[config.mk]
export PLATFORM = asap7
export DESIGN_NAME = irq_controller
export DESIGN_NICKNAME = d
export VERILOG_FILES = /design/src/rtl/irq_controller.sv
export SDC_FILE = /design/constraint.sdc
export NUM_CORES = 1
export LEC_CHECK = 0
export BUFFER_PORTS_ARGS = -buffer_cell BUFx2_ASAP7_75t_R
export CORE_AREA = 1.5 1.5 7.1 7.3
export CORNER = TC
export DETAILED_ROUTE_END_ITERATION = 12
export DIE_AREA = 0 0 8.6 8.8
export PLACE_DENSITY = 0.87
export SKIP_CTS_REPAIR_TIMING = 1
export SYNTH_ARGS = -nofsm -noshare
export SYNTH_HDL_FRONTEND = slang
export SYNTH_SLANG_ARGS = --single-unit
[constraint.sdc]
# times in ps, capacitances in fF
create_clock -name clk -period 360 [get_ports clk]
set_input_delay 54 -clock clk [delete_from_list [all_inputs] [get_ports clk]]
set_output_delay 54 -clock clk [all_outputs]
set_load 1 [all_outputs]
[src/rtl/irq_controller.sv]
// irq_controller: vectored interrupt controller between interrupt sources and
// the CPU's PC-select logic. Rising edges on irq_in are latched as pending.
// Pending sources that are also enabled are resolved by fixed priority, where
// the lowest index wins. The winner is offered as a request plus a vector
// address, using a req/ack/done handshake.
// Optional build macro IRQ_NEST_EN turns on nesting. With nesting on, a
// strictly higher-priority candidate preempts an active service routine.
module irq_controller #(
  parameter int          NUM_IRQ  = 4,
  parameter int          ADDR_W   = 10,
  parameter int unsigned VEC_BASE = 32'h3FA,
  parameter int          ID_W     = (NUM_IRQ > 1) ? $clog2(NUM_IRQ) : 1
) (
  input  logic               clk,
  input  logic               reset,
  input  logic [NUM_IRQ-1:0] irq_in,
  input  logic               en_we,
  input  logic [NUM_IRQ-1:0] en_wdata,
  input  logic               ack,
  input  logic               done,
  output logic               irq_req,
  output logic [ADDR_W-1:0]  dir_out,
  output logic [ID_W-1:0]    irq_id,
  output logic               busy,
  output logic [NUM_IRQ-1:0] pending_out
);

  typedef enum logic [1:0] {S_IDLE, S_REQ, S_SERVICE} state_t;

  state_t               state_reg, state_next;
  logic [NUM_IRQ-1:0]   irq_prev_reg;
  logic [NUM_IRQ-1:0]   pending_reg, pending_next;
  logic [NUM_IRQ-1:0]   enable_reg, enable_next;
  logic [NUM_IRQ-1:0]   isv_reg, isv_next;
  logic                 req_reg, req_next;
  logic [ADDR_W-1:0]    dir_reg, dir_next;
  logic [ID_W-1:0]      id_reg, id_next;

  logic [NUM_IRQ-1:0]   rise, cand, pend_clr, isv_set, isv_clr, id_hot;
  logic [ID_W-1:0]      win_id;

  // The last vector must be addressable; a bad parameter set fails elaboration.
  generate
    if ((64'(VEC_BASE) + 64'(NUM_IRQ) - 64'd1) > ((64'd1 << ADDR_W) - 64'd1)) begin : g_vec_check
      $error("irq_controller: VEC_BASE+NUM_IRQ-1 does not fit in ADDR_W bits");
    end
  endgenerate

  // A source raises an event on a rising edge seen against its previous sample.
  generate
    for (genvar gi = 0; gi < NUM_IRQ; gi++) begin : g_edge
      assign rise[gi] = irq_in[gi] & ~irq_prev_reg[gi];
    end
  endgenerate

  assign cand   = pending_reg & enable_reg;
  assign id_hot = NUM_IRQ'(1) << id_reg;

  function automatic logic [ADDR_W-1:0] vec_addr(input logic [ID_W-1:0] id);
    return ADDR_W'(VEC_BASE) + ADDR_W'(id);
  endfunction

  // Fixed-priority encoder: the lowest candidate index wins.
  always_comb begin
    win_id = '0;
    for (int i = NUM_IRQ - 1; i >= 0; i--) begin
      if (cand[i]) win_id = ID_W'(i);
    end
  end

`ifdef IRQ_NEST_EN
  logic [NUM_IRQ-1:0] isv_low, isv_rest;
  logic [ID_W-1:0]    low_id, rest_id;

  // Lowest in-service index is the routine currently running; rest is what a done leaves.
  always_comb begin
    isv_low  = isv_reg & (~isv_reg + NUM_IRQ'(1));
    isv_rest = isv_reg & ~isv_low;
    low_id   = '0;
    rest_id  = '0;
    for (int i = NUM_IRQ - 1; i >= 0; i--) begin
      if (isv_reg[i])  low_id  = ID_W'(i);
      if (isv_rest[i]) rest_id = ID_W'(i);
    end
  end
`endif

  // Handshake FSM next-state logic, plus pending, enable and in-service updates.
  always_comb begin
    state_next = state_reg;
    req_next   = req_reg;
    dir_next   = dir_reg;
    id_next    = id_reg;
    pend_clr   = '0;
    isv_set    = '0;
    isv_clr    = '0;
    case (state_reg)
      S_IDLE: begin
        if (|cand) begin
          id_next    = win_id;
          dir_next   = vec_addr(win_id);
          req_next   = 1'b1;
          state_next = S_REQ;
        end else begin
          dir_next = '0;
        end
      end
      S_REQ: begin
        if (ack) begin
          pend_clr   = id_hot;
          isv_set    = id_hot;
          req_next   = 1'b0;
          state_next = S_SERVICE;
        end
`ifdef IRQ_NEST_EN
        if (done) isv_clr = isv_low;
`endif
      end
      S_SERVICE: begin
`ifdef IRQ_NEST_EN
        if (done) isv_clr = isv_low;
        if ((|cand) && (win_id < low_id)) begin
          id_next    = win_id;
          dir_next   = vec_addr(win_id);
          req_next   = 1'b1;
          state_next = S_REQ;
        end else if (done) begin
          if (isv_rest == '0) begin
            state_next = S_IDLE;
          end else begin
            id_next  = rest_id;
            dir_next = vec_addr(rest_id);
          end
        end
`else
        if (done) begin
          isv_clr    = id_hot;
          state_next = S_IDLE;
        end
`endif
      end
      default: state_next = S_IDLE;
    endcase
    // A new event on the same edge as its clear wins.
    pending_next = (pending_reg & ~pend_clr) | rise;
    isv_next     = (isv_reg & ~isv_clr) | isv_set;
    enable_next  = en_we ? en_wdata : enable_reg;
  end

  // State and output registers; reset aborts any handshake immediately.
  always_ff @(posedge clk or posedge reset) begin
    if (reset) begin
      state_reg    <= S_IDLE;
      irq_prev_reg <= '0;
      pending_reg  <= '0;
      enable_reg   <= '1;
      isv_reg      <= '0;
      req_reg      <= 1'b0;
      dir_reg      <= '0;
      id_reg       <= '0;
    end else begin
      state_reg    <= state_next;
      irq_prev_reg <= irq_in;
      pending_reg  <= pending_next;
      enable_reg   <= enable_next;
      isv_reg      <= isv_next;
      req_reg      <= req_next;
      dir_reg      <= dir_next;
      id_reg       <= id_next;
    end
  end

  assign irq_req     = req_reg;
  assign dir_out     = dir_reg;
  assign irq_id      = id_reg;
  assign busy        = |isv_reg;
  assign pending_out = pending_reg;

endmodule
==> out/metrics.cfg, run 1 <==
[setup_path]
critical_path.endpoint = irq_id[1]
required_ps = 306
worstSetupPathType = reg2out
cp-startpoint = irq_id[1]
crit_slowest_cell = DFFASRHQNx1
rr_startpoint = state_reg[0]
path_cells = INVx3 > BUFx2
worstPathMaxFanout = 7
setup.worst_path.start_class = flop
r2r_end = dir_out[1]
r2r_slack_ps = 128
reg2reg_depth = 3
cpPeakStageDelay_ps = 94
crit_arrival_ps = 189
end_kind = output pin

[layout]
n_fill_cell = 172
areaGrowthSynthToFinish_pct = 24.6
nNetsFinal = 179
design_area_um2 = 21.6
drive_above_1_share_pct = 37.0
postLayoutCoreUtil_pct = 68.5
n_antenna_cell = 0

[die]
io_pins = 31
start_util_pct = 55.0
die_h_um = 8.80
die_area_um2 = 75.7
num_rows = 21
die_x_um = 8.60
core-area_um2 = 31.5

[synthesis]
syn_inst = 111
synth_top_flop_cell = DFFASRHQNx1
avgSynthCellArea_um2 = 0.156
synth-seq-cells = 25
synthesis.area_um2 = 17.3
yosys_warnings = 1
async_flop_share_pct = 100
synth_cell_types = 28
yosysSeqAreaShare_pct = 54.7

[route]
vias_per_cell = 5.73
drtIter0Drc = 34
drc_errors = 0
wl_um = 315
ant_nets = 0
dr.pass1.iters = 2
vias = 1186
wl_per_cell_um = 1.52

[grt]
grt_pass1_wl_um = 525
grt_pass1_vias = 1181
grt_max_degree = 15
overflow = 0
grt_use_total_pct = 5.10

[timing]
clock_skew_ps = 4.56
finalMaxSlewViolations = 0
hold_viol = 0
setup_violations = 0
whs_ps = 16.0
fmaxAchievable_ghz = 4.11
tightest_slew_ps = 114
setup_tns_ps = 0
final.min_clock_period_ps = 243
slew_headroom_pct = 64.3
min_period_over_period_pct = 67.6
rsz0062_at_grt = no

[clock_network]
cts_inserted_buffers = 3
clkSinkCount = 25
cts_tree = built
clockRootBuffer = BUFx2
clk_latency_ps = 49
htreeDepth = 1
cts.path.max_buffers = 2
cts.clk_slew.worst_paths_ps = 40

[placed_design]
placedInstanceArea_um2 = 21.0
port_buffers = 30
gp_congestion = 0.493
hpwl_um = 256

[run_status]
outcome = complete, no violations

[worst_hold_path]
hp-class = in2reg

[flow_run]
cap_violations = 0

[pwr]
p_total_w = 0.000319
power_density_nw_per_um2 = 14800
vdd_ir_drop_max_mv = 8.58
p_leak_nw = 13.7

## worst max-delay path, delay by kind of cell (launching register included)
| kind | cells | cell delay [ps] |
|---|---|---|
| buf+inv | 2 | 45 |
| flops | 1 | 94 |
## cell usage after synthesis (4+ instances only)
cell	number	area share (%)
OA21x2	9	5.3
BUFx2	6	2.5
OR3x1	4	2.0
INVx1	15	3.8
NAND2x1	9	4.5
DFFASRHQNx1	25	55
OR5x1	4	2.7
## logic make-up after synthesis
family                 count (synthesis)  share of synthesized area, %
AND/OR/NAND/NOR                       31                          17.0
AO/OA/AOI/OAI                         27                          18.1
buffers and inverters                 27                          10.0
flip-flops                            25                          54.7
other                                  1                         0.252
## how the worst min path moves through the flow
| stage | start | to | slack (ps) | depth (start not counted) |
|---|---|---|---|---|
| floorplan | irq_in[0] | irq_prev_reg[0] | 44 | 0 |
| global placement | isv_reg[0] | isv_reg[0] | 57 | 1 |
| detailed placement | isv_reg[0] | isv_reg[0] | 57 | 1 |
| CTS | irq_in[3] | irq_prev_reg[3] | -1 | 1 |
| global route | irq_in[3] | irq_prev_reg[3] | 13 | 2 |
| finish | irq_in[3] | irq_prev_reg[3] | 16 | 2 |
## where the power goes
part / switching (W) / internal (W) / leakage (nW)
clock network: 0.0000233 / 0.0000114 / 0.273
registers: 0.0000348 / 0.000118 / 4.69
logic: 0.0000637 / 0.0000678 / 8.70
## metrics by stage
| stage | instances | setup WS [ps] |
|---|---|---|
| 3_3_place_gp | 199 | 146 |
| 4_1_cts | 203 | 117 |
| 3_5_place_dp | 199 | 139 |
| 6_report | 207 | 117 |
| 5_1_grt | 207 | 110 |
| 2_1_floorplan | 135 | 167 |
## layout by cell type, fill, tap and decap left out, types with 2 or more instances in the layout
master       instances
TIEHIx1             25
NAND2x1              9
AO21x1               3
AO32x1               2
AND5x1               3
INVx1               15
OR3x1                4
BUFx2               38
OR2x2                3
OA21x2               9
NOR2x1               3
INVx3                2
AO22x2               3
AO22x1               2
OAI21x1              3
DFFASRHQNx1         25
AND2x2               2
OR5x1                4
## cell type report
type,instances,area (µm²),share of cell area [%]
clock buffers,4,0.292,1.35
inverters,18,0.860,3.98
multi-input cells,58,6.08,28.2
flip-flops and latches,25,9.48,43.9
well taps,42,1.22,5.67
tie cells,25,1.09,5.06
repair buffers,35,2.57,11.9
## per-layer routing
metal	wire length [µm]	vias to the layer above	global-route usage [%]
M1	-	457	-
M2	110	639	10.0
M3	169	73	11.3
M4	29	17	2.27
M5	6	0	1.04
M6	0	0	0
M7	0	-	0
Power figures use the tool's default switching activity.
==> run 2, diff against run 1 <==
Settings changed: CORE_AREA 1.5 1.5 7.1 7.3 to 1.5 1.5 7.7 7.9, DIE_AREA 0 0 8.6 8.8 to 0 0 9.2 9.4, PLACE_DENSITY 0.87 to 0.77.
Clock period 360 ps to 205 ps, I/O delays scaled along.
==> run 2 against run 1 <==
Compared with the run above: the run now ends with negative setup slack unresolved; combinational power rose by 150%; register-to-register slack worse by 120 ps; clock-buffer cell count did not move; critical path depth is 1 higher; sequential power is 62% higher; largest cell class unchanged.
==> out/metrics.cfg, run 2 (synthesis results as in run 1) <==
[run_status]
outcome = complete, but fails checks  ; was complete, no violations
violations = negative setup slack

[placed_design]
hpwl_um = 272  ; was 256 µm
port_buffers = 30  ; unchanged
gp_congestion = 0.482  ; was 0.493

[setup_path]
crit_arrival_ps = 177  ; was 189 ps
cpPeakStageDelay_ps = 69  ; was 94 ps
worstSetupPathType = reg2out  ; unchanged
worstPathMaxFanout = 2  ; was 7
setup.worst_path.start_class = flop  ; unchanged
end_kind = output pin  ; unchanged
reg2reg_depth = 3  ; unchanged
crit_slowest_cell = DFFASRHQNx1  ; unchanged
path_cells = AND4x1 > INVx1 > BUFx3  ; was INVx3 > BUFx2
required_ps = 174  ; was 306 ps

[layout]
drive_above_1_share_pct = 46.3  ; was 37.0%
n_fill_cell = 203  ; was 172
areaGrowthSynthToFinish_pct = 38.7  ; was 24.6%
nNetsFinal = 204  ; was 179
n_antenna_cell = 0  ; unchanged
final_common_cell = BUFx2  ; unchanged
mostFrequentLayoutCells = 45 x BUFx2, 25 x DFFASRHQNx1, 25 x TIEHIx1, 16 x BUFx3, 14 x INVx1  ; was 38 x BUFx2, 25 x DFFASRHQNx1, 25 x TIEHIx1, 15 x INVx1

[timing]
whs_ps = 8.74  ; was 16.0 ps
hold_viol = 0  ; unchanged
clock_skew_ps = 5.33  ; was 4.56 ps
setup_tns_ps = -2.86  ; was 0 ps
setup_violations = 1  ; was 0
rsz0062_at_grt = yes  ; was no
tightest_slew_ps = 111  ; was 114 ps
final.min_clock_period_ps = 208
finalMaxSlewViolations = 0  ; unchanged
postLayoutSetupSlackWorst_ps = -2.86  ; was 117 ps
slew_headroom_pct = 65.4  ; was 64.3%
fmaxAchievable_ghz = 4.81
min_period_over_period_pct = 101

[clock_network]
clkSinkCount = 25  ; unchanged
cts.clk_slew.worst_paths_ps = 41  ; was 40 ps
clk_latency_ps = 50  ; was 49 ps
cts.path.max_buffers = 2  ; unchanged
clockRootBuffer = BUFx2  ; unchanged
cts_inserted_buffers = 3  ; unchanged
htreeDepth = 1  ; unchanged
cts_tree = built  ; unchanged

[pwr]
power_frac_seq_pct = 38.8  ; was 47.8%
vdd_ir_drop_max_mv = 7.84  ; was 8.58 mV
power_density_nw_per_um2 = 26400  ; was 14800 nW/µm²
p_int_w = 0.000402  ; was 0.000197 W
swShare_pct = 36.5  ; was 38.2%
comb_power_share_pct = 51.5  ; was 41.3%
p_leak_nw = 16.8  ; was 13.7 nW
power.clock.fraction_pct = 9.7  ; was 10.9%
p_sw_w = 0.000231  ; was 0.000122 W

[route]
wl_um = 349  ; was 315 µm
drtIter0Drc = 55  ; was 34
drc_errors = 0  ; unchanged
vias = 1287  ; was 1186
dr.pass1.iters = 3  ; was 2
vias_per_cell = 5.45  ; was 5.73
wl_per_cell_um = 1.48  ; was 1.52 µm
ant_nets = 0  ; unchanged

[grt]
grt_pass1_wl_um = 525  ; unchanged
grt_use_total_pct = 4.66  ; was 5.10%
grt_pass1_vias = 1096  ; was 1181
grt_max_degree = 16  ; was 15
overflow = 0  ; unchanged

[die]
die_h_um = 9.40  ; was 8.80 µm
core-area_um2 = 38.2  ; was 31.5 µm²
start_util_pct = 45.3  ; was 55.0%
num_rows = 23  ; was 21
die_area_um2 = 86.5  ; was 75.7 µm²
die_x_um = 9.20  ; was 8.60 µm
io_pins = 31  ; unchanged

[flow_run]
cap_violations = 0  ; unchanged

[worst_hold_path]
hp-class = in2reg  ; unchanged
hold_depth = 3  ; was 2

## run 2: stage by stage
stage / instance area (µm²) / worst slack (ps) / power (W) / std cells / util (%)
after floorplan: 18.4 / 11.9 / 0.000463 / 135 / -
after global placement: 21.6 / 14.9 / 0.000519 / 208 / 56.6
after detailed placement: 21.6 / 13.4 / 0.000523 / 208 / 56.6
after CTS: 21.9 / -15.1 / 0.000581 / 212 / 57.3
after global routing: 24.0 / -9.49 / 0.000657 / 236 / 62.9
final: 24.0 / -2.86 / 0.000634 / 236 / 62.9
## run 2: final cells by class
| cell class | count | area [µm²] | share of cell area [%] |
|---|---|---|---|
| clock buffer | 4 | 0.292 | 1.21 |
| inverter | 18 | 0.875 | 3.64 |
| multi-input combinational | 58 | 6.14 | 25.5 |
| sequential | 25 | 9.48 | 39.4 |
| tap | 46 | 1.34 | 5.58 |
| tie | 25 | 1.09 | 4.55 |
| timing repair buffer | 60 | 4.83 | 20.1 |
## run 2: worst paths after layout
| check | from | end | slack, ps |
|---|---|---|---|
| max in group asynchronous | reset | pending_out[1] | 117 |
| worst max register to register | state_reg[0] | pending_out[1] | 4 |
| worst max-delay path | isv_reg[1] | busy | -3 |
| worst min-delay path | irq_in[0] | irq_prev_reg[0] | 9 |
| worst min register to register | irq_prev_reg[2] | pending_out[2] | 60 |
| min in group asynchronous | reset | dir_out[0] | 14 |
## run 2: critical path: cells and delay by family, from the launching register on
| kind | cells | cell delay, ps |
|---|---|---|
| simple gates | 1 | 32 |
| buf+inv | 2 | 26 |
| flops | 1 | 69 |
## run 2: power by group through the flow
stage                     Sequential [W]  Combinational (W)  Clock (W)
after floorplan                 0.000249           0.000214          0
after global placement          0.000258           0.000261          0
after detailed placement        0.000260           0.000263          0
after CTS                       0.000254           0.000264  0.0000627
after global routing            0.000249           0.000341  0.0000678
final                           0.000246           0.000326  0.0000612
## run 2: layer usage
layer  GRT usage, %  part of all wire, %  wire length (µm)  up-vias
M7                0                    0                 0        -
M6                0                    0                 0        0
M5             1.32                  2.0                 7        0
M4             1.67                  8.9                31       14
M3             9.49                   51               179       78
M2             10.2                   38               131      688
M1                -                    -                 -      507
==> run 3, diff against run 2 <==
Settings changed: CORE_AREA 1.5 1.5 7.7 7.9 to 1.5 1.5 7.1 8.4, DIE_AREA 0 0 9.2 9.4 to 0 0 8.6 9.9, PLACE_DENSITY 0.77 to 0.79.
==> run 3 against run 2 <==
Compared with the run above: sequential share of layout area is 0.40 points lower; first-iteration DRC count is 64% lower; via count is 5.7% higher; clock skew is 0.40 ps lower; utilization is 1.8 points higher; final area is 1.0% higher; flip-flop and latch count stayed put; clock power is 2% higher; combinational power is 2% higher; sequential power hardly changed; clock-buffer cell count stayed put; routed wire length stayed put; the run still ends with negative setup slack unresolved.
==> out/metrics.cfg, run 3 (synthesis results as in run 1) <==
[setup_path]
worstPathMaxFanout = 5  ; was 2
required_ps = 174  ; about the same
cp-startpoint = irq_id[1]  ; was isv_reg[1]
setup.worst_path.start_class = flop  ; unchanged
worstSetupPathType = reg2out  ; unchanged
crit_arrival_ps = 182  ; was 177 ps
rr_startpoint = irq_id[1]  ; was state_reg[0]
end_kind = output pin  ; unchanged

[timing]
rsz0062_at_grt = yes  ; unchanged
setup_tns_ps = -13.3  ; was -2.86 ps
finalMaxSlewViolations = 0  ; unchanged
final.min_clock_period_ps = 213  ; was 208 ps
fmaxAchievable_ghz = 4.71  ; was 4.81 GHz
slew_headroom_pct = 79.3  ; was 65.4%
tightest_slew_ps = 66.3  ; was 111 ps
min_period_over_period_pct = 104  ; was 101%
hold_viol = 0  ; unchanged
clock_skew_ps = 4.93  ; was 5.33 ps
setup_violations = 3  ; was 1
postLayoutSetupSlackWorst_ps = -7.54  ; was -2.86 ps

[route]
wl_per_cell_um = 1.43  ; was 1.48 µm
dr.pass1.iters = 4  ; was 3
drtIter0Drc = 20  ; was 55
drc_errors = 0  ; unchanged
vias_per_cell = 5.57  ; was 5.45
wl_m3_um = 187  ; was 179 µm
wl_m2_um = 120  ; was 131 µm
ant_nets = 0  ; unchanged
routed-wl-m4_um = 26  ; was 31 µm
wl_um = 349  ; unchanged
vias = 1360  ; was 1287

[run_status]
outcome = complete, but fails checks  ; unchanged
violations = negative setup slack  ; unchanged

[pwr]
power.clock.fraction_pct = 9.7  ; about the same
comb_power_share_pct = 51.9  ; was 51.5%
vdd_ir_drop_max_mv = 10.8  ; was 7.84 mV
p_sw_w = 0.000234  ; was 0.000231 W
power_density_nw_per_um2 = 26500  ; was 26400 nW/µm²
swShare_pct = 36.4  ; was 36.5%
power_frac_seq_pct = 38.4  ; was 38.8%
p_int_w = 0.000409  ; was 0.000402 W
p_leak_nw = 16.9  ; was 16.8 nW

[placed_design]
hpwl_um = 268  ; was 272 µm
placedInstanceArea_um2 = 21.7  ; was 21.6 µm²
placed_cells = 212  ; was 208
port_buffers = 30  ; unchanged
gp_congestion = 0.492  ; was 0.482

[die]
die_x_um = 8.60  ; was 9.20 µm
die_area_um2 = 85.1  ; was 86.5 µm²
start_util_pct = 46.2  ; was 45.3%
core-area_um2 = 37.5  ; was 38.2 µm²
num_rows = 25  ; was 23
die_h_um = 9.90  ; was 9.40 µm
io_pins = 31  ; unchanged

[clock_network]
clk_latency_ps = 50  ; about the same
clkSinkCount = 25  ; unchanged
htreeDepth = 1  ; unchanged
clockRootBuffer = BUFx2  ; unchanged
cts.path.max_buffers = 2  ; unchanged
cts_tree = built  ; unchanged
cts.clk_slew.worst_paths_ps = 40  ; was 41 ps
cts_inserted_buffers = 3  ; unchanged

[grt]
overflow = 0  ; unchanged
grt_pass1_wl_um = 525  ; unchanged
grt_pass1_vias = 1136  ; was 1096
grt_max_degree = 14  ; was 16
grt_use_total_pct = 4.60  ; was 4.66%

[layout]
n_fill_cell = 193  ; was 203
areaGrowthSynthToFinish_pct = 40.1  ; was 38.7%
multi_input_area_um2 = 6.08  ; was 6.14 µm²
drive_above_1_share_pct = 46.9  ; was 46.3%
nNetsFinal = 208  ; was 204
design_area_um2 = 24.3  ; was 24.0 µm²
n_antenna_cell = 0  ; unchanged
postLayoutCoreUtil_pct = 64.7  ; was 62.9%
register_area_um2 = 9.48  ; unchanged
final_common_cell = BUFx2  ; unchanged
mostFrequentLayoutCells = 44 x BUFx2, 25 x DFFASRHQNx1, 25 x TIEHIx1, 24 x BUFx3, 14 x INVx1  ; was 45 x BUFx2, 25 x DFFASRHQNx1, 25 x TIEHIx1, 16 x BUFx3, 14 x INVx1
final_cells = 244  ; was 236

[worst_hold_path]
hp-class = in2async  ; was in2reg

[flow_run]
cap_violations = 0  ; unchanged

run 3: changes by cell type in the layout (fill, tap and decap cells not counted):
cell,before,now
BUFx3,16,24
BUFx2,45,44
NAND2x2,1,0
BUFx6f,3,0
NAND2x1,8,9
run 3: path summary, 6_finish.rpt:
check                            endpoint  slack (ps)  depth (start not counted)
min in group clk             state_reg[1]           5                          3
setup / recovery                irq_id[1]          -8                          2
hold reg to reg            pending_out[2]          61                          1
max in group asynchronous   enable_reg[1]         134                          4
setup reg to reg           pending_out[1]          -2                          4
hold / removal              enable_reg[0]           1                          3
run 3: metrics by stage:
step,total power [W],worst slack (ps),hold WS [ps]
after global routing,0.000665,-11.3,0.825
after detailed placement,0.000518,12.2,37.5
final,0.000643,-7.54,1.21
after floorplan,0.000463,11.9,20.4
after CTS,0.000575,-16.4,-25.2
after global placement,0.000513,12.7,37.2
run 3: per-layer routing:
layer / GRT usage [%] / up-vias / part of all wire, %
M4: 2.01 / 19 / 7.4
M2: 8.60 / 743 / 34
M7: 0 / - / 0
M5: 1.88 / 0 / 4.0
M1: - / 515 / -
M6: 0 / 0 / 0
M3: 9.83 / 83 / 54
run 3: worst max-delay path, cell delays in order, from the launching register on:
cell and delay, ps:
DFFASRHQNx1 90, INVx3 20, BUFx3 21
run 3: power by group through the flow:
stage / combinational (W) / clock (W) / sequential, W
floorplan: 0.000214 / 0 / 0.000249
global placement: 0.000255 / 0 / 0.000258
detailed placement: 0.000258 / 0 / 0.000260
CTS: 0.000259 / 0.0000618 / 0.000255
global route: 0.000350 / 0.0000653 / 0.000250
finish: 0.000334 / 0.0000622 / 0.000247
run 3: layout make-up:
| cell class | count | share of cell area [%] |
|---|---|---|
| timing repair buffer | 64 | 20.6 |
| tie | 25 | 4.50 |
| clock buffer | 4 | 1.20 |
| sequential | 25 | 39.0 |
| inverter | 18 | 3.60 |
| multi-input combinational | 58 | 25.0 |
| tap | 50 | 6.00 |
